[src/rtl/mc_ctrl_pkg.sv]
// Shared types and encodings for the multicycle controller.
// Optional perf counters are enabled with MC_PERF_COUNT_EN.
package mc_ctrl_pkg;

  typedef enum logic [3:0] {
    S_INIT     = 4'd0,
    S_FETCH    = 4'd1,
    S_DECODE   = 4'd2,
    S_EXEC_R   = 4'd3,
    S_EXEC_I   = 4'd4,
    S_WB_R     = 4'd5,
    S_WB_I     = 4'd6,
    S_MEM_ADDR = 4'd7,
    S_MEM_RD   = 4'd8,
    S_MEM_WR   = 4'd9,
    S_MEM_WB   = 4'd10,
    S_BRANCH   = 4'd11,
    S_JUMP     = 4'd12
  } state_t;

  localparam logic [3:0] OP_RTYPE = 4'b0000;
  localparam logic [3:0] OP_ADDI  = 4'b0001;
  localparam logic [3:0] OP_LW    = 4'b0010;
  localparam logic [3:0] OP_SW    = 4'b0011;
  localparam logic [3:0] OP_BEQ   = 4'b0100;
  localparam logic [3:0] OP_BNE   = 4'b0101;
  localparam logic [3:0] OP_J     = 4'b0110;
  localparam logic [3:0] OP_SLTI  = 4'b0111;

  localparam logic [2:0] FN_AND = 3'b000;
  localparam logic [2:0] FN_OR  = 3'b001;
  localparam logic [2:0] FN_ADD = 3'b010;
  localparam logic [2:0] FN_SUB = 3'b011;
  localparam logic [2:0] FN_SLT = 3'b100;

  localparam logic [3:0] ALU_AND = 4'b0000;
  localparam logic [3:0] ALU_OR  = 4'b0001;
  localparam logic [3:0] ALU_ADD = 4'b0010;
  localparam logic [3:0] ALU_SUB = 4'b0110;
  localparam logic [3:0] ALU_SLT = 4'b0111;

  localparam logic [1:0] SRCB_REGB = 2'b00;
  localparam logic [1:0] SRCB_ONE  = 2'b01;
  localparam logic [1:0] SRCB_IMM  = 2'b10;
  localparam logic [1:0] SRCB_BOFF = 2'b11;

  localparam logic [1:0] PCSRC_ALU    = 2'b00;
  localparam logic [1:0] PCSRC_ALUOUT = 2'b01;
  localparam logic [1:0] PCSRC_JUMP   = 2'b10;

endpackage

[src/rtl/mc_control_fsm_alu_op_decode.sv]
// ALU operation select from state, opcode and funct.
// Flags R-type funct codes with no ALU mapping.
module alu_op_decode
  import mc_ctrl_pkg::*;
(
  input  logic [3:0] state,
  input  logic [3:0] opcode,
  input  logic [2:0] funct,
  output logic [3:0] alu_op,
  output logic       illegal_funct
);

  always_comb begin
    alu_op        = ALU_AND;
    illegal_funct = 1'b0;
    case (state)
      S_FETCH,
      S_DECODE,
      S_MEM_ADDR: alu_op = ALU_ADD;
      S_EXEC_I: begin
        alu_op = (opcode == OP_SLTI) ?
                 ALU_SLT : ALU_ADD;
      end
      S_BRANCH: alu_op = ALU_SUB;
      S_EXEC_R: begin
        case (funct)
          FN_AND: alu_op = ALU_AND;
          FN_OR:  alu_op = ALU_OR;
          FN_ADD: alu_op = ALU_ADD;
          FN_SUB: alu_op = ALU_SUB;
          FN_SLT: alu_op = ALU_SLT;
          default: illegal_funct = 1'b1;
        endcase
      end
      default: ;
    endcase
  end

endmodule

[src/rtl/mc_control_fsm.sv]
// Multicycle controller sequencing the 16-bit datapath.
// Define MC_PERF_COUNT_EN to add CYCLE_CNT/INSTR_CNT.
module mc_control_fsm
  import mc_ctrl_pkg::*;
#(
  parameter int MEM_LAT = 0
) (
  input  logic       CLK,
  input  logic       RESET_N,
  input  logic [3:0] OPCODE,
  input  logic [2:0] FUNCT,
  input  logic       ZERO,
  output logic       PC_WRITE,
  output logic       IR_WRITE,
  output logic       IORD,
  output logic       MEM_READ,
  output logic       MEM_WRITE,
  output logic       REG_WRITE,
  output logic       REG_DST,
  output logic       MEM_TO_REG,
  output logic       ALU_SRC_A,
  output logic [1:0] ALU_SRC_B,
  output logic [1:0] PC_SRC,
  output logic [3:0] ALU_OP,
  output logic       ILLEGAL,
`ifdef MC_PERF_COUNT_EN
  output logic [31:0] CYCLE_CNT,
  output logic [31:0] INSTR_CNT,
`endif
  output logic [3:0] STATE
);

  localparam logic [3:0] LAT = 4'(MEM_LAT);

  state_t     state_q, state_d;
  logic [3:0] cnt_q, cnt_d;
  logic       mem_done;
  logic       ill_op;
  logic       ill_fn;

  assign mem_done = (cnt_q == LAT);

  alu_op_decode u_alu_op_decode (
    .state         (state_q),
    .opcode        (OPCODE),
    .funct         (FUNCT),
    .alu_op        (ALU_OP),
    .illegal_funct (ill_fn)
  );

  always_comb begin
    state_d = state_q;
    ill_op  = 1'b0;
    unique case (state_q)
      S_INIT:  state_d = S_FETCH;
      S_FETCH: if (mem_done) state_d = S_DECODE;
      S_DECODE: begin
        unique case (OPCODE)
          OP_RTYPE:         state_d = S_EXEC_R;
          OP_ADDI, OP_SLTI: state_d = S_EXEC_I;
          OP_LW, OP_SW:     state_d = S_MEM_ADDR;
          OP_BEQ, OP_BNE:   state_d = S_BRANCH;
          OP_J:             state_d = S_JUMP;
          default: begin
            state_d = S_FETCH;
            ill_op  = 1'b1;
          end
        endcase
      end
      S_EXEC_R: state_d = ill_fn ? S_FETCH : S_WB_R;
      S_EXEC_I: state_d = S_WB_I;
      S_MEM_ADDR: begin
        state_d = (OPCODE == OP_SW) ?
                  S_MEM_WR : S_MEM_RD;
      end
      S_MEM_RD: if (mem_done) state_d = S_MEM_WB;
      S_MEM_WR: if (mem_done) state_d = S_FETCH;
      default:  state_d = S_FETCH;
    endcase
  end

  // Counter only runs while a memory state holds.
  always_comb begin
    cnt_d = 4'd0;
    if (state_d == state_q &&
        (state_q == S_FETCH ||
         state_q == S_MEM_RD ||
         state_q == S_MEM_WR))
      cnt_d = cnt_q + 4'd1;
  end

  always_ff @(posedge CLK) begin
    if (!RESET_N) begin
      state_q <= S_INIT;
      cnt_q   <= 4'd0;
    end else begin
      state_q <= state_d;
      cnt_q   <= cnt_d;
    end
  end

  always_comb begin
    PC_WRITE   = 1'b0;
    IR_WRITE   = 1'b0;
    IORD       = 1'b0;
    MEM_READ   = 1'b0;
    MEM_WRITE  = 1'b0;
    REG_WRITE  = 1'b0;
    REG_DST    = 1'b0;
    MEM_TO_REG = 1'b0;
    ALU_SRC_A  = 1'b0;
    ALU_SRC_B  = SRCB_REGB;
    PC_SRC     = PCSRC_ALU;
    unique case (state_q)
      S_FETCH: begin
        MEM_READ  = 1'b1;
        ALU_SRC_B = SRCB_ONE;
        IR_WRITE  = mem_done;
        PC_WRITE  = mem_done;
      end
      S_DECODE: ALU_SRC_B = SRCB_BOFF;
      S_EXEC_R: ALU_SRC_A = 1'b1;
      S_EXEC_I, S_MEM_ADDR: begin
        ALU_SRC_A = 1'b1;
        ALU_SRC_B = SRCB_IMM;
      end
      S_WB_R: begin
        REG_WRITE = 1'b1;
        REG_DST   = 1'b1;
      end
      S_WB_I: REG_WRITE = 1'b1;
      S_MEM_RD: begin
        IORD     = 1'b1;
        MEM_READ = 1'b1;
      end
      S_MEM_WR: begin
        IORD      = 1'b1;
        MEM_WRITE = 1'b1;
      end
      S_MEM_WB: begin
        REG_WRITE  = 1'b1;
        MEM_TO_REG = 1'b1;
      end
      S_BRANCH: begin
        ALU_SRC_A = 1'b1;
        PC_SRC    = PCSRC_ALUOUT;
        PC_WRITE  = (OPCODE == OP_BNE) ?
                    ~ZERO : ZERO;
      end
      S_JUMP: begin
        PC_SRC   = PCSRC_JUMP;
        PC_WRITE = 1'b1;
      end
      default: ;
    endcase
  end

  assign ILLEGAL = ill_op | ill_fn;
  assign STATE   = state_q;

`ifdef MC_PERF_COUNT_EN
  logic [31:0] cyc_q, cyc_d;
  logic [31:0] ins_q, ins_d;
  logic        retire;

  assign retire = (state_d == S_FETCH) &&
                  (state_q == S_WB_R   ||
                   state_q == S_WB_I   ||
                   state_q == S_MEM_WR ||
                   state_q == S_MEM_WB ||
                   state_q == S_BRANCH ||
                   state_q == S_JUMP);

  always_comb begin
    cyc_d = cyc_q;
    ins_d = ins_q;
    if (state_q != S_INIT) cyc_d = cyc_q + 32'd1;
    if (retire)            ins_d = ins_q + 32'd1;
  end

  always_ff @(posedge CLK) begin
    if (!RESET_N) begin
      cyc_q <= 32'd0;
      ins_q <= 32'd0;
    end else begin
      cyc_q <= cyc_d;
      ins_q <= ins_d;
    end
  end

  assign CYCLE_CNT = cyc_q;
  assign INSTR_CNT = ins_q;
`endif

endmodule

[config.mk]
export PLATFORM = ihp-sg13g2
export DESIGN_NAME = mc_control_fsm
export DESIGN_NICKNAME = d
export VERILOG_FILES = /design/src/rtl/mc_ctrl_pkg.sv /design/src/rtl/mc_control_fsm_alu_op_decode.sv /design/src/rtl/mc_control_fsm.sv
export SDC_FILE = /design/constraint.sdc
export NUM_CORES = 1
export LEC_CHECK = 0
export ABC_CLOCK_PERIOD_IN_PS = 1500
export BUFFER_PORTS_ARGS = -buffer_cell sg13g2_buf_4
export CORE_AREA = 25 25 88 91
export CTS_BUF_LIST = sg13g2_buf_4 sg13g2_buf_8
export CTS_CLUSTER_SIZE = 6
export DETAILED_ROUTE_END_ITERATION = 6
export DIE_AREA = 0 0 113 116
export GPL_TIMING_DRIVEN = 0
export PLACE_DENSITY = 0.7
export SLEW_MARGIN = 15
export SYNTH_ARGS = -nofsm -noshare
export SYNTH_HDL_FRONTEND = slang
export SYNTH_SLANG_ARGS = --single-unit
[constraint.sdc]
create_clock -name CLK -period 1.5 [get_ports CLK]
set_input_delay 0.225 -clock CLK [delete_from_list [all_inputs] [get_ports CLK]]
set_output_delay 0.225 -clock CLK [all_outputs]
set_load 0.02 [all_outputs]
### Word-level counts from Yosys, hierarchy flattened

Cells that the tools add are included.

| operators by class | value |
|---|---|
| add/subtract/negate cells | 1 |
| multiply operators | 0 |
| div/mod/pow operators | 0 |
| $lt $le $gt $ge | 0 |
| equality and inequality tests | 24 |
| shift operators | 0 |
| mux-type cells | 26 |
| bitwise operators | 2 |
| reduce and logical (&&, ||, !) cells | 18 |

Operators by type and width:

| cell | count |
|---|---|
| $eq 4x3->1 const B | 8 |
| $pmux 4 s7 | 1 |
| $eq 4x4->1 const B | 5 |
| $pmux 4 s5 | 1 |
| $eq 4x2->1 const B | 4 |
| $pmux 4 s4 | 1 |
| $mux 1 | 14 |
| $mux 4 | 3 |
| $pmux 3 s4 | 1 |
| $reduce_or 2->1 | 6 |
| $eq 4x1->1 const B | 2 |
| $logic_not 4->1 | 2 |
| $reduce_or 8->1 | 1 |
| $eq 3x2->1 const B | 2 |
| $mux 3 | 2 |
| $pmux 2 s3 | 1 |
| $reduce_or 3->1 | 2 |
| $reduce_or 5->1 | 1 |
| $add 4x1->4 const B | 1 |
| $eq 4x4->1 | 1 |
| $pmux 2 s2 | 1 |
| $reduce_or 4->1 | 1 |
| $eq 3x1->1 const B | 1 |
| $eq 3x3->1 const B | 1 |
| other kinds (7) | 8 |

| storage, ports and cells | value |
|---|---|
| register bits after elaboration | 8 |
| bits in latches | 0 |
| bits in writable memories | 0 |
| ROM bits | 0 |
| input bits | 10 |
| memories | 0 |

### Longest topological paths before layout

Gate-level depths: netlist of the first run.

| depth | value |
|---|---|
| depth after elaboration | 9 |
| depth in mapped cells | 7 |

### Hierarchy

Synthesis of the first run repeated with hierarchy kept, for this count alone.

| unflattened totals | value |
|---|---|
| cell total of the unflattened synthesis | 133 |
| area, all modules | 1,600.2 µm² |

Modules (own cells, without submodules):

| module | times used | cells an instance | area each (µm²) | sequential area each (µm²) |
|---|---|---|---|---|
| mc_control_fsm | 1 | 106 | 1,335.3 | 391.9 |
| alu_op_decode | 1 | 27 | 264.9 | 0.0 |

### Worst setup path after synthesis of the first run

Ideal clock, no wire load.

| timing path | value |
|---|---|
| path kind | register to output |
| start | register state_q[1], in the netlist STATE[1] |
| end | output port REG_WRITE |
| arrival | 1.010 ns |
| data required time | 1.275 ns |
| slack | 0.265 ns |
| cell stages (with the launch flop) | 5 |
| path buffers | 1 |
| path through | dfrbpq_1 buf_1 nor2b_1 nor2b_1 or2_1 |

| between the ends | value |
|---|---|
| cells in the longest elaborated chain, start to end | 3 |
| elaborated cells between the ends (all ways) | 5 |
| those cells by class | eq/ne: 3; mux: 1; reduce/logical: 1 |

Ends and longest elaborated chain:

| item | line | RTL |
|---|---|---|
| from (decl) | mc_control_fsm.sv:35 | `state_t state_q, state_d;` |
| from (signal assigned) | mc_control_fsm.sv:97 | `state_q <= state_d;` |
| $eq 4x4->1 or $eq 4x3->1 (tied branches) | mc_control_fsm.sv:114 | `unique case (state_q)` |
| $reduce_or 3->1 (no line) * | -- |  |
| $mux 1 * | mc_control_fsm.sv:114 |  |
| to (decl) | mc_control_fsm.sv:18 | `output logic REG_WRITE,` |

Every way passes the cells marked *; elsewhere a longest branch is shown, timed or not.

### Worst setup path after layout of the first run

| timing path | value |
|---|---|
| start | register state_q[3], in the netlist STATE[3] |
| end | register cnt_q[2] |

| between the ends | value |
|---|---|
| cells in the longest elaborated chain, start to end | 7 |
| elaborated cells between the ends (all ways) | 18 |
| those cells by class | eq/ne: 8; mux: 6; reduce/logical: 4 |

Ends and longest elaborated chain:

| item | line | RTL |
|---|---|---|
| $eq 4x2->1 | mc_control_fsm_alu_op_decode.sv:16, mc_control_fsm.sv:54 |  |
| $mux 1 | mc_control_fsm_alu_op_decode.sv:16 | `case (state)` |
| $mux 3 | mc_control_fsm.sv:70 | `S_EXEC_R: state_d = ill_fn ? S_FETCH : S_WB_R;` |
| $pmux 4 s7 | mc_control_fsm.sv:54 | `unique case (state_q)` |
| $eq 4x4->1 | mc_control_fsm.sv:85 | `if (state_d == state_q &&` |
| $logic_and 1x1->1 * | mc_control_fsm.sv:85 |  |
| $reduce_and 2->1 (no line) * | -- |  |
| to (signal assigned) | mc_control_fsm.sv:98 | `cnt_q <= cnt_d;` |
| to (decl) | mc_control_fsm.sv:36 | `logic [3:0] cnt_q, cnt_d;` |

Marks and branches as above.
A chain may end at the register's enable or synchronous reset.

==> impl_metrics.xml, run 1 <==
<?xml version="1.0" encoding="UTF-8"?>
<metrics>
  <group name="clocking">
    <metric name="cts.clk_slew.worst_paths" unit="ns">0.04</metric>
    <metric name="ctsHtreeMaxLevel" unit="">1</metric>
    <metric name="tritoncts.num_buffers" unit="">3</metric>
    <metric name="post_cts_hold_buffer_count" unit="">0</metric>
    <metric name="tritoncts_clock_tree" unit="">built</metric>
    <metric name="clock_tree.root_cell" unit="">sg13g2_buf_4</metric>
    <metric name="clock_tree.buffer_depth" unit="">2</metric>
    <metric name="worst_skew_pair.late_latency" unit="ns">0.16</metric>
    <metric name="cts_num_sinks" unit="">8</metric>
  </group>
  <group name="setup_path">
    <metric name="worst_setup_path_end_kind" unit="">flop</metric>
    <metric name="slowest_stage_cell_cp" unit="">sg13g2_dfrbpq_1</metric>
    <metric name="critical_path.max_fanout" unit="">8</metric>
    <metric name="required_time_at_the_endpoint_of_the_critical_path" unit="ns">1.53</metric>
    <metric name="cp_slowest_stage_delay" unit="ns">0.19</metric>
    <metric name="worst_path_dominant_cell_family" unit="">simple AND/OR/NAND/NOR gates</metric>
    <metric name="cp_data_arrival_time" unit="ns">1.47</metric>
    <metric name="timing.critical_path.buf_inv" unit="">5</metric>
    <metric name="timing.critical_path.mode_cell" unit="">sg13g2_buf_4</metric>
    <metric name="worstPathCellList" unit="">buf_8 -&gt; buf_4 -&gt; or2_1 -&gt; buf_4 -&gt; buf_4 -&gt; or3_1 -&gt; o21ai_1 -&gt; nand4_1 -&gt; buf_2 -&gt; nor3_1</metric>
    <metric name="setup.worst_path.class" unit="">reg2reg</metric>
    <metric name="timing.critical_path.from_type" unit="">flop</metric>
  </group>
  <group name="yosys">
    <metric name="synth.ff_latch_count" unit="">8</metric>
    <metric name="syn-mean-instance-area" unit="µm²">11.6</metric>
    <metric name="synth_cell_types" unit="">28</metric>
    <metric name="synth-seq-area-share" unit="%">26.0</metric>
    <metric name="yosysWarningCount" unit="">1</metric>
    <metric name="synthCells" unit="">130</metric>
    <metric name="synth_flop_cell" unit="">sg13g2_dfrbpq_1</metric>
    <metric name="post_synth_instance_area" unit="µm²">1510</metric>
  </group>
  <group name="finish">
    <metric name="number_of_nets_in_the_finished_design" unit="">193</metric>
    <metric name="post_route_cells_drive_above_1_share" unit="%">27.1</metric>
    <metric name="most-common-layout-cells" unit="">sg13g2_buf_4 (37), sg13g2_nor2_1 (16), sg13g2_nand2_1 (12), sg13g2_o21ai_1 (12), sg13g2_nor3_1 (11)</metric>
    <metric name="layoutNonFillerInstCount" unit="">181</metric>
    <metric name="mostFrequentLayoutCell" unit="">sg13g2_buf_4</metric>
    <metric name="flow.area_growth_from_synthesis" unit="%">44.2</metric>
    <metric name="antenna_cells" unit="">0</metric>
  </group>
  <group name="hold_path">
    <metric name="hold_class" unit="">in2reg</metric>
  </group>
  <group name="global_routing">
    <metric name="grt_use_total" unit="%">4.53</metric>
    <metric name="maximum_number_of_pins_on_one_net_before_global_route_repair" unit="">9</metric>
    <metric name="globalRouteOverflowTotal" unit="">0</metric>
    <metric name="antenna_found_initial" unit="">0</metric>
    <metric name="grt_pass1_vias" unit="">1022</metric>
    <metric name="grt_pass1_wl" unit="mm">6.66</metric>
  </group>
  <group name="status">
    <metric name="outcome" unit="">finished clean</metric>
  </group>
  <group name="floorplan">
    <metric name="floorplan.die_area" unit="µm²">13100</metric>
    <metric name="core_area" unit="µm²">4010</metric>
    <metric name="top_level_ports" unit="">32</metric>
    <metric name="die-width" unit="µm">113</metric>
    <metric name="placement_rows" unit="">17</metric>
    <metric name="tap_cells" unit="">0</metric>
    <metric name="chipHeight" unit="µm">116</metric>
    <metric name="initial_utilization" unit="%">37.6</metric>
  </group>
  <group name="placed_design">
    <metric name="numPlacedInstances" unit="">172</metric>
    <metric name="globalplace.congestion" unit="">0.523</metric>
    <metric name="hpwl_after_dpl" unit="mm">3.59</metric>
    <metric name="portBuffers" unit="">30</metric>
  </group>
  <group name="timing">
    <metric name="timing.final.setup_violations" unit="">0</metric>
    <metric name="relSlewSlack" unit="%">87.5</metric>
    <metric name="fmax" unit="GHz">0.695</metric>
    <metric name="tightestPinTransition" unit="ns">0.314</metric>
    <metric name="slew_viol_final" unit="">0</metric>
    <metric name="fin_setup_tns" unit="ns">0</metric>
    <metric name="final.setup_skew" unit="ns">0.00296</metric>
    <metric name="layout_min_cycle_time" unit="ns">1.44</metric>
    <metric name="drv_fanout" unit="">0</metric>
    <metric name="timing_hold_violations_final" unit="">0</metric>
    <metric name="post-route-period-util" unit="%">96.0</metric>
  </group>
  <group name="power_and_ir_drop">
    <metric name="power_density_over_the_cells" unit="nW/µm²">543</metric>
    <metric name="peakVddDrop" unit="mV">5.17</metric>
    <metric name="static-leakage-power" unit="nW">124</metric>
  </group>
  <group name="route">
    <metric name="avgViaCountPerCell" unit="">5.90</metric>
    <metric name="detailedRoute.firstPassIterationCount" unit="">4</metric>
    <metric name="totalWireLength" unit="mm">4.49</metric>
    <metric name="dr_wl_metal4" unit="µm">182</metric>
    <metric name="wirelength_metal2" unit="mm">2.47</metric>
    <metric name="drt-wirelength-per-cell" unit="µm">24.8</metric>
    <metric name="drcViolationCount" unit="">0</metric>
    <metric name="ant_nets" unit="">0</metric>
    <metric name="dr_total_vias" unit="">1068</metric>
    <metric name="drtIter0Drc" unit="">95</metric>
    <metric name="dr_wl_metal3" unit="mm">1.83</metric>
  </group>
  <group name="flow_run">
    <metric name="max_cap_viol_count" unit="">0</metric>
  </group>
</metrics>
state kept, by name, summed over array words and instances, names as in the netlist:
register / cells
cnt_q: 4
STATE: 4
per-layer routing:
metal	global-route usage, %	vias up	share of wire (%)
Metal1	-	542	-
Metal4	0	0	4.1
Metal5	0	-	0
Metal3	6.75	32	41
Metal2	11.9	494	55
synth_stat cells (4+ instances only):
cell type	instances	area, µm²
sg13g2_nor2_1	18	131
sg13g2_nand2_1	12	87.1
sg13g2_nor3_1	12	109
sg13g2_o21ai_1	12	109
sg13g2_a21oi_1	10	90.7
sg13g2_nand2b_1	9	81.6
sg13g2_dfrbpq_1	8	392
sg13g2_inv_1	6	32.7
sg13g2_nor2b_1	6	54.4
sg13g2_a22oi_1	4	43.4
sg13g2_or2_1	4	36.3
where the power goes:
part	total (mW)	internal, mW	switching (mW)
sequential	0.348	0.329	0.0191
combinational	0.713	0.312	0.400
clock	0.118	0.0730	0.0446
repair_timing:
item,CTS,global route
pin swaps,0,2
setup buffers,1,5
resized for setup,6,9
endpoints found under the setup margin,8,11
metrics by stage:
stage                     util (%)  power [mW]  area [µm²]  hold WS (ns)  setup WS (ns)
after global placement        49.7       0.973        1990         0.321          0.191
after floorplan                  -       0.721        1560         0.300          0.265
after detailed placement      50.6       0.997        2030         0.336        -0.0471
final                         54.2        1.18        2170         0.226         0.0603
after global routing          54.2        1.26        2170         0.227        -0.0206
after CTS                     52.4        1.13        2100         0.225        0.00311
worst paths after layout:
path	slack, ns	from	end	cells after the start
worst max register to register	0.06	STATE[3]	cnt_q[2]	10
worst min register to register	0.35	cnt_q[0]	cnt_q[0]	1
worst min-delay path	0.23	RESET_N	STATE[3]	2
worst max-delay path	0.06	STATE[3]	cnt_q[2]	10
final cells by class:
cell class / instances / area, µm²
Clock buffer: 3 / 43.5
Sequential cell: 8 / 392
Multi-Input combinational cell: 108 / 1030
Inverter: 6 / 32.7
Fill cell: 262 / 1840
Tie cell: 9 / 65.3
Buffer: 6 / 68.9
Timing Repair Buffer: 41 / 543
kinds of logic (layout without fill, tap and decap cells):
group,after synthesis,count (layout),share of synthesized area (%)
other,2,9,0.964
AND/OR/NAND/NOR,75,75,43.4
flip-flops,8,8,26.0
XOR/XNOR,6,6,5.78
buffers and inverters,12,56,6.75
AO/OA/AOI/OAI,27,27,17.1
Power figures use the tool's default switching activity.
==> run 2: changes to the inputs <==
Settings changed: CELL_PAD_IN_SITES_DETAIL_PLACEMENT set to 1, CELL_PAD_IN_SITES_GLOBAL_PLACEMENT set to 1, CORE_AREA 25 25 88 91 to unset, CORE_MARGIN set to 25, CORE_UTILIZATION set to 38, DIE_AREA 0 0 113 116 to unset, PLACE_DENSITY 0.7 to 0.9.
==> impl_metrics.xml, run 2 (synthesis results as in run 1) <==
<?xml version="1.0" encoding="UTF-8"?>
<metrics>
  <group name="hold_path">
    <metric name="number_of_cells_on_the_worst_hold_path" unit="">2</metric>
    <metric name="min_to" unit="">STATE[3]</metric>
    <metric name="worst_hold_startpoint" unit="">RESET_N</metric>
    <metric name="hold_class" unit="">in2reg</metric>
  </group>
  <group name="route">
    <metric name="drt-wirelength-per-cell" unit="µm">28.1</metric>
    <metric name="totalWireLength" unit="mm">5.16</metric>
    <metric name="wirelength_metal2" unit="mm">2.82</metric>
    <metric name="dr_wl_metal3" unit="mm">2.10</metric>
    <metric name="drcViolationCount" unit="">0</metric>
    <metric name="dr_wl_metal4" unit="µm">244</metric>
    <metric name="drtIter0Drc" unit="">106</metric>
    <metric name="ant_nets" unit="">0</metric>
    <metric name="detailedRoute.firstPassIterationCount" unit="">4</metric>
    <metric name="avgViaCountPerCell" unit="">6.15</metric>
    <metric name="dr_total_vias" unit="">1131</metric>
  </group>
  <group name="setup_path">
    <metric name="required_time_at_the_endpoint_of_the_critical_path" unit="ns">1.27</metric>
    <metric name="critical_path.max_fanout" unit="">8</metric>
    <metric name="worst_setup_path_end_kind" unit="">output pin</metric>
    <metric name="timing.critical_path.from_type" unit="">flop</metric>
    <metric name="setup.worst_path.class" unit="">reg2out</metric>
    <metric name="length_in_cells_of_the_worst_reg_to_reg_path" unit="">10</metric>
    <metric name="setup.worst_path.start" unit="">STATE[1]</metric>
    <metric name="r2r_end" unit="">cnt_q[2]</metric>
    <metric name="cp_data_arrival_time" unit="ns">1.26</metric>
    <metric name="worst_r2r_startpoint" unit="">STATE[3]</metric>
    <metric name="reg2reg_setup_slack" unit="ns">0.03</metric>
  </group>
  <group name="global_routing">
    <metric name="grt_use_total" unit="%">5.13</metric>
    <metric name="maximum_number_of_pins_on_one_net_before_global_route_repair" unit="">9</metric>
    <metric name="grt_pass1_vias" unit="">1111</metric>
    <metric name="grt_pass1_wl" unit="mm">7.29</metric>
    <metric name="antenna_found_initial" unit="">0</metric>
    <metric name="globalRouteOverflowTotal" unit="">0</metric>
  </group>
  <group name="clocking">
    <metric name="cts.clk_slew.worst_paths" unit="ns">0.04</metric>
    <metric name="ctsHtreeMaxLevel" unit="">1</metric>
    <metric name="tritoncts_clock_tree" unit="">built</metric>
    <metric name="post_cts_hold_buffer_count" unit="">0</metric>
    <metric name="tritoncts.num_buffers" unit="">3</metric>
    <metric name="cts_num_sinks" unit="">8</metric>
    <metric name="worst_skew_pair.late_latency" unit="ns">0.16</metric>
    <metric name="clock_tree.buffer_depth" unit="">2</metric>
    <metric name="clock_tree.root_cell" unit="">sg13g2_buf_4</metric>
  </group>
  <group name="floorplan">
    <metric name="tap_cells" unit="">0</metric>
    <metric name="die-width" unit="µm">113</metric>
    <metric name="core_area" unit="µm²">3770</metric>
    <metric name="floorplan.die_area" unit="µm²">12800</metric>
    <metric name="placement_rows" unit="">16</metric>
    <metric name="initial_utilization" unit="%">39.9</metric>
    <metric name="chipHeight" unit="µm">113</metric>
    <metric name="top_level_ports" unit="">32</metric>
  </group>
  <group name="power_and_ir_drop">
    <metric name="net-switching-power" unit="mW">0.489</metric>
    <metric name="power_density_over_the_cells" unit="nW/µm²">552</metric>
    <metric name="share_clk_of_total_power" unit="%">10.2</metric>
    <metric name="pwr-share-comb" unit="%">60.5</metric>
    <metric name="seq_power_share" unit="%">29.2</metric>
    <metric name="static-leakage-power" unit="nW">90.3</metric>
    <metric name="p_sw_share" unit="%">40.3</metric>
    <metric name="internal_power" unit="mW">0.723</metric>
    <metric name="peakVddDrop" unit="mV">3.87</metric>
  </group>
  <group name="finish">
    <metric name="post_route_cells_drive_above_1_share" unit="%">26.6</metric>
    <metric name="finalCoreUtilization" unit="%">58.2</metric>
    <metric name="antenna_cells" unit="">0</metric>
    <metric name="most-common-layout-cells" unit="">sg13g2_buf_4 (37), sg13g2_nor2_1 (16), sg13g2_nand2_1 (12), sg13g2_o21ai_1 (12), sg13g2_buf_1 (11)</metric>
    <metric name="number_of_nets_in_the_finished_design" unit="">196</metric>
    <metric name="filler_cell_count" unit="">298</metric>
    <metric name="flow.area_growth_from_synthesis" unit="%">45.8</metric>
    <metric name="mostFrequentLayoutCell" unit="">sg13g2_buf_4</metric>
  </group>
  <group name="placed_design">
    <metric name="portBuffers" unit="">30</metric>
    <metric name="hpwl_after_dpl" unit="mm">3.87</metric>
    <metric name="globalplace.congestion" unit="">0.506</metric>
  </group>
  <group name="timing">
    <metric name="layout_min_cycle_time" unit="ns">1.48</metric>
    <metric name="timing.final.setup_violations" unit="">0</metric>
    <metric name="relSlewSlack" unit="%">87.6</metric>
    <metric name="tightestPinTransition" unit="ns">0.312</metric>
    <metric name="post-route-period-util" unit="%">98.8</metric>
    <metric name="timing_hold_violations_final" unit="">0</metric>
    <metric name="slew_viol_final" unit="">0</metric>
    <metric name="drv_fanout" unit="">0</metric>
    <metric name="fmax" unit="GHz">0.675</metric>
    <metric name="final.setup_skew" unit="ns">0.00424</metric>
    <metric name="fin_setup_tns" unit="ns">0</metric>
  </group>
  <group name="flow_run">
    <metric name="max_cap_viol_count" unit="">0</metric>
  </group>
  <group name="status">
    <metric name="outcome" unit="">finished clean</metric>
  </group>
</metrics>
-- run 2: cell types whose count changed in the layout (fill, tap and decap cells not counted) --
cell and change:
sg13g2_buf_1 +3, sg13g2_nor2b_1 +2, sg13g2_nor2b_2 -2, sg13g2_dfrbpq_1 -1
sg13g2_dfrbpq_2 +1, sg13g2_nor3_1 -1, sg13g2_nor3_2 +1
-- run 2: final cells by class --
cell class | count | area [µm²] | area share (%)
repair buffers | 44 | 564 | 25.7
multi-input cells | 108 | 1030 | 46.8
plain buffers | 6 | 68.9 | 3.14
inverters | 6 | 32.7 | 1.49
flip-flops and latches | 8 | 394 | 17.9
clock buffers | 3 | 43.5 | 1.98
tie cells | 9 | 65.3 | 2.98
-- run 2: power groups by stage --
| stage | combinational (mW) | sequential, mW | clock [mW] |
|---|---|---|---|
| finish | 0.734 | 0.354 | 0.124 |
| detailed placement | 0.649 | 0.355 | 0 |
| global route | 0.797 | 0.357 | 0.134 |
| global placement | 0.616 | 0.353 | 0 |
| CTS | 0.691 | 0.352 | 0.124 |
| floorplan | 0.360 | 0.361 | 0 |
-- run 2: critical path, stage by stage, from the launching register on --
cell	delay, ns
sg13g2_dfrbpq_2	0.22
sg13g2_buf_1	0.13
sg13g2_buf_2	0.16
sg13g2_nor2b_2	0.19
sg13g2_nor2_2	0.08
sg13g2_nand3_1	0.06
sg13g2_nor2b_1	0.11
sg13g2_o21ai_1	0.06
sg13g2_buf_4	0.09
-- run 2: what timing repair did --
item	CTS	global route
gates resized for setup	9	5
setup buffers	3	6
pin swaps	1	3
endpoints found under the setup margin	10	9
-- run 2: worst max-delay path by stage --
stage	end	cells past startpoint
2_1_floorplan	REG_WRITE	4
3_3_place_gp	ALU_OP[2]	6
3_5_place_dp	cnt_q[2]	9
4_1_cts	cnt_q[2]	10
5_1_grt	cnt_q[2]	10
6_report	ALU_OP[1]	8
-- run 2: through the flow --
step,setup slack [ns],total power [mW],area [µm²],hold WS [ns],cells
2_1_floorplan,0.265,0.721,1560,0.300,137
3_3_place_gp,0.150,0.969,1990,0.321,167
3_5_place_dp,-0.104,1.00,2030,0.333,172
4_1_cts,0.00722,1.17,2130,0.216,178
5_1_grt,-0.0887,1.29,2200,0.217,184
6_report,0.0179,1.21,2200,0.217,184
-- run 2: per-layer routing --
metal | part of all wire (%) | GRT usage (%) | vias up
Metal1 | - | - | 549
Metal2 | 55 | 13.7 | 528
Metal3 | 41 | 7.56 | 54
Metal4 | 4.7 | 0 | 0
Metal5 | 0 | 0 | -
==> run 3: changes to the inputs <==
==> constraint.sdc (replaced) <==
create_clock -name CLK -period 1.5 [get_ports CLK]
set_input_delay 0.375 -clock CLK [delete_from_list [all_inputs] [get_ports CLK]]
set_output_delay 0.375 -clock CLK [all_outputs]
set_load 0.02 [all_outputs]
==> impl_metrics.xml, run 3 (synthesis results as in run 1) <==
<?xml version="1.0" encoding="UTF-8"?>
<metrics>
  <group name="route">
    <metric name="wirelength_metal2" unit="mm">3.65</metric>
    <metric name="totalWireLength" unit="mm">6.81</metric>
    <metric name="detailedRoute.firstPassIterationCount" unit="">4</metric>
    <metric name="dr_wl_metal4" unit="µm">528</metric>
    <metric name="dr_total_vias" unit="">1335</metric>
    <metric name="avgViaCountPerCell" unit="">6.71</metric>
    <metric name="ant_nets" unit="">0</metric>
    <metric name="drcViolationCount" unit="">0</metric>
    <metric name="drtIter0Drc" unit="">129</metric>
    <metric name="drt-wirelength-per-cell" unit="µm">34.2</metric>
    <metric name="dr_wl_metal3" unit="mm">2.59</metric>
  </group>
  <group name="finish">
    <metric name="seqCellArea" unit="µm²">399</metric>
    <metric name="design_area" unit="µm²">2520</metric>
    <metric name="flow.area_growth_from_synthesis" unit="%">67.5</metric>
    <metric name="mostFrequentLayoutCell" unit="">sg13g2_buf_4</metric>
    <metric name="number_of_nets_in_the_finished_design" unit="">211</metric>
    <metric name="post_route_cells_drive_above_1_share" unit="%">34.2</metric>
    <metric name="antenna_cells" unit="">0</metric>
    <metric name="most-common-layout-cells" unit="">sg13g2_buf_4 (34), sg13g2_buf_1 (22), sg13g2_nor2_1 (15)</metric>
    <metric name="finalCoreUtilization" unit="%">66.8</metric>
    <metric name="filler_cell_count" unit="">269</metric>
    <metric name="multi_input_area" unit="µm²">1090</metric>
  </group>
  <group name="placed_design">
    <metric name="globalplace.congestion" unit="">0.506</metric>
    <metric name="dp_worst_setup_slack" unit="ns">-0.193</metric>
    <metric name="portBuffers" unit="">30</metric>
    <metric name="hpwl_after_dpl" unit="mm">3.87</metric>
    <metric name="placedInstanceArea" unit="µm²">2030</metric>
  </group>
  <group name="global_routing">
    <metric name="grt_pass1_vias" unit="">1204</metric>
    <metric name="grt_use_total" unit="%">5.87</metric>
    <metric name="grt_pass1_wl" unit="mm">8.20</metric>
    <metric name="maximum_number_of_pins_on_one_net_before_global_route_repair" unit="">9</metric>
    <metric name="antenna_found_initial" unit="">0</metric>
    <metric name="globalRouteOverflowTotal" unit="">0</metric>
  </group>
  <group name="timing">
    <metric name="fin_hold_ws" unit="ns">0.360</metric>
    <metric name="timing.final.setup_violations" unit="">3</metric>
    <metric name="drv_fanout" unit="">0</metric>
    <metric name="final.setup_skew" unit="ns">0.00204</metric>
    <metric name="relSlewSlack" unit="%">86.1</metric>
    <metric name="finalWorstSetupSlack" unit="ns">-0.0602</metric>
    <metric name="slew_viol_final" unit="">0</metric>
    <metric name="fmax" unit="GHz">0.641</metric>
    <metric name="timing_hold_violations_final" unit="">0</metric>
    <metric name="layout_min_cycle_time" unit="ns">1.56</metric>
    <metric name="tightestPinTransition" unit="ns">0.347</metric>
    <metric name="rsz0062_at_grt" unit="">true</metric>
    <metric name="post-route-period-util" unit="%">104</metric>
  </group>
  <group name="setup_path">
    <metric name="worst_setup_path_end_kind" unit="">output pin</metric>
    <metric name="r2r_end" unit="">STATE[1]</metric>
    <metric name="setup.worst_path.class" unit="">reg2out</metric>
    <metric name="cp_data_arrival_time" unit="ns">1.19</metric>
    <metric name="timing.critical_path.from_type" unit="">flop</metric>
    <metric name="cp_slowest_stage_delay" unit="ns">0.20</metric>
    <metric name="required_time_at_the_endpoint_of_the_critical_path" unit="ns">1.12</metric>
    <metric name="timing.critical_path.buf_inv" unit="">4</metric>
    <metric name="worstPathCellList" unit="">buf_8 -&gt; buf_16 -&gt; nand2b_2 -&gt; nand2b_2 -&gt; buf_8 -&gt; nor3_2 -&gt; or3_1 -&gt; buf_8</metric>
    <metric name="worst_path_dominant_cell_family" unit="">simple AND/OR/NAND/NOR gates</metric>
    <metric name="slowest_stage_cell_cp" unit="">sg13g2_dfrbpq_2</metric>
    <metric name="timing.critical_path.mode_cell" unit="">sg13g2_buf_8</metric>
    <metric name="reg2reg_setup_slack" unit="ns">0.01</metric>
    <metric name="worst_r2r_startpoint" unit="">STATE[2]</metric>
    <metric name="setup.worst_path.start" unit="">STATE[2]</metric>
    <metric name="critical_path.max_fanout" unit="">8</metric>
    <metric name="length_in_cells_of_the_worst_reg_to_reg_path" unit="">16</metric>
  </group>
  <group name="floorplan">
    <metric name="core_area" unit="µm²">3770</metric>
    <metric name="die-width" unit="µm">113</metric>
    <metric name="initial_utilization" unit="%">39.9</metric>
    <metric name="chipHeight" unit="µm">113</metric>
    <metric name="floorplan.die_area" unit="µm²">12800</metric>
    <metric name="tap_cells" unit="">0</metric>
    <metric name="top_level_ports" unit="">32</metric>
    <metric name="placement_rows" unit="">16</metric>
  </group>
  <group name="hold_path">
    <metric name="worst_hold_startpoint" unit="">RESET_N</metric>
    <metric name="number_of_cells_on_the_worst_hold_path" unit="">2</metric>
    <metric name="hold_class" unit="">in2reg</metric>
    <metric name="min_to" unit="">STATE[3]</metric>
  </group>
  <group name="clocking">
    <metric name="tritoncts.num_buffers" unit="">3</metric>
    <metric name="worst_skew_pair.late_latency" unit="ns">0.17</metric>
    <metric name="clock_tree.root_cell" unit="">sg13g2_buf_4</metric>
    <metric name="ctsHtreeMaxLevel" unit="">1</metric>
    <metric name="tritoncts_clock_tree" unit="">built</metric>
    <metric name="clock_tree.buffer_depth" unit="">2</metric>
    <metric name="cts.clk_slew.worst_paths" unit="ns">0.04</metric>
    <metric name="post_cts_hold_buffer_count" unit="">0</metric>
    <metric name="cts_num_sinks" unit="">8</metric>
  </group>
  <group name="power_and_ir_drop">
    <metric name="peakVddDrop" unit="mV">3.56</metric>
    <metric name="power_density_over_the_cells" unit="nW/µm²">556</metric>
    <metric name="internal_power" unit="mW">0.819</metric>
    <metric name="net-switching-power" unit="mW">0.584</metric>
    <metric name="seq_power_share" unit="%">25.9</metric>
    <metric name="pwr-share-comb" unit="%">64.5</metric>
    <metric name="totalPowerFinal" unit="mW">1.40</metric>
    <metric name="share_clk_of_total_power" unit="%">9.6</metric>
    <metric name="p_sw_share" unit="%">41.6</metric>
    <metric name="static-leakage-power" unit="nW">76.7</metric>
  </group>
  <group name="status">
    <metric name="outcome" unit="">finished, violations left</metric>
    <metric name="failing_checks" unit="">negative setup slack</metric>
  </group>
  <group name="flow_run">
    <metric name="max_cap_viol_count" unit="">0</metric>
  </group>
</metrics>
## run 3: cell types whose count changed in the layout (fill, tap and decap cells not counted), sizes merged
cell  change
buf      +15
## run 3: layout make-up
cell class / count / area share, %
tie cells: 9 / 2.59
flip-flops and latches: 8 / 15.8
multi-input cells: 108 / 43.1
inverters: 6 / 1.37
plain buffers: 4 / 2.73
clock buffers: 3 / 1.73
repair buffers: 61 / 32.7
## run 3: worst max path at each step
stage | to | depth (start not counted)
3_5_place_dp | ALU_OP[2] | 7
5_1_grt | ALU_OP[2] | 7
6_report | ALU_OP[2] | 8
2_1_floorplan | REG_WRITE | 4
4_1_cts | ALU_OP[0] | 8
3_3_place_gp | ALU_OP[2] | 6
## run 3: timing repair
action,CTS,global route
setup buffers,19,7
resized for setup,22,24
pin swaps,3,7
setup endpoints to repair,18,14
## run 3: power groups by stage
stage                     combinational, mW  clock, mW  sequential (mW)
after floorplan                       0.360          0            0.361
after global placement                0.616          0            0.353
after detailed placement              0.649          0            0.355
after CTS                             0.738      0.124            0.354
after global routing                  0.966      0.147            0.367
final                                 0.905      0.135            0.363
## run 3: routing by layer
layer	part of all wire, %	track usage (%)	vias up
Metal1	-	-	578
Metal3	38	8.37	86
Metal2	54	15.8	669
Metal4	7.8	0.264	2
Metal5	0.43	0	-
## run 3: metrics by stage
step / cells / setup TNS [ns]
floorplan: 137 / 0
global placement: 167 / 0
detailed placement: 172 / -0.894
CTS: 193 / 0
global route: 199 / -0.711
finish: 199 / -0.116
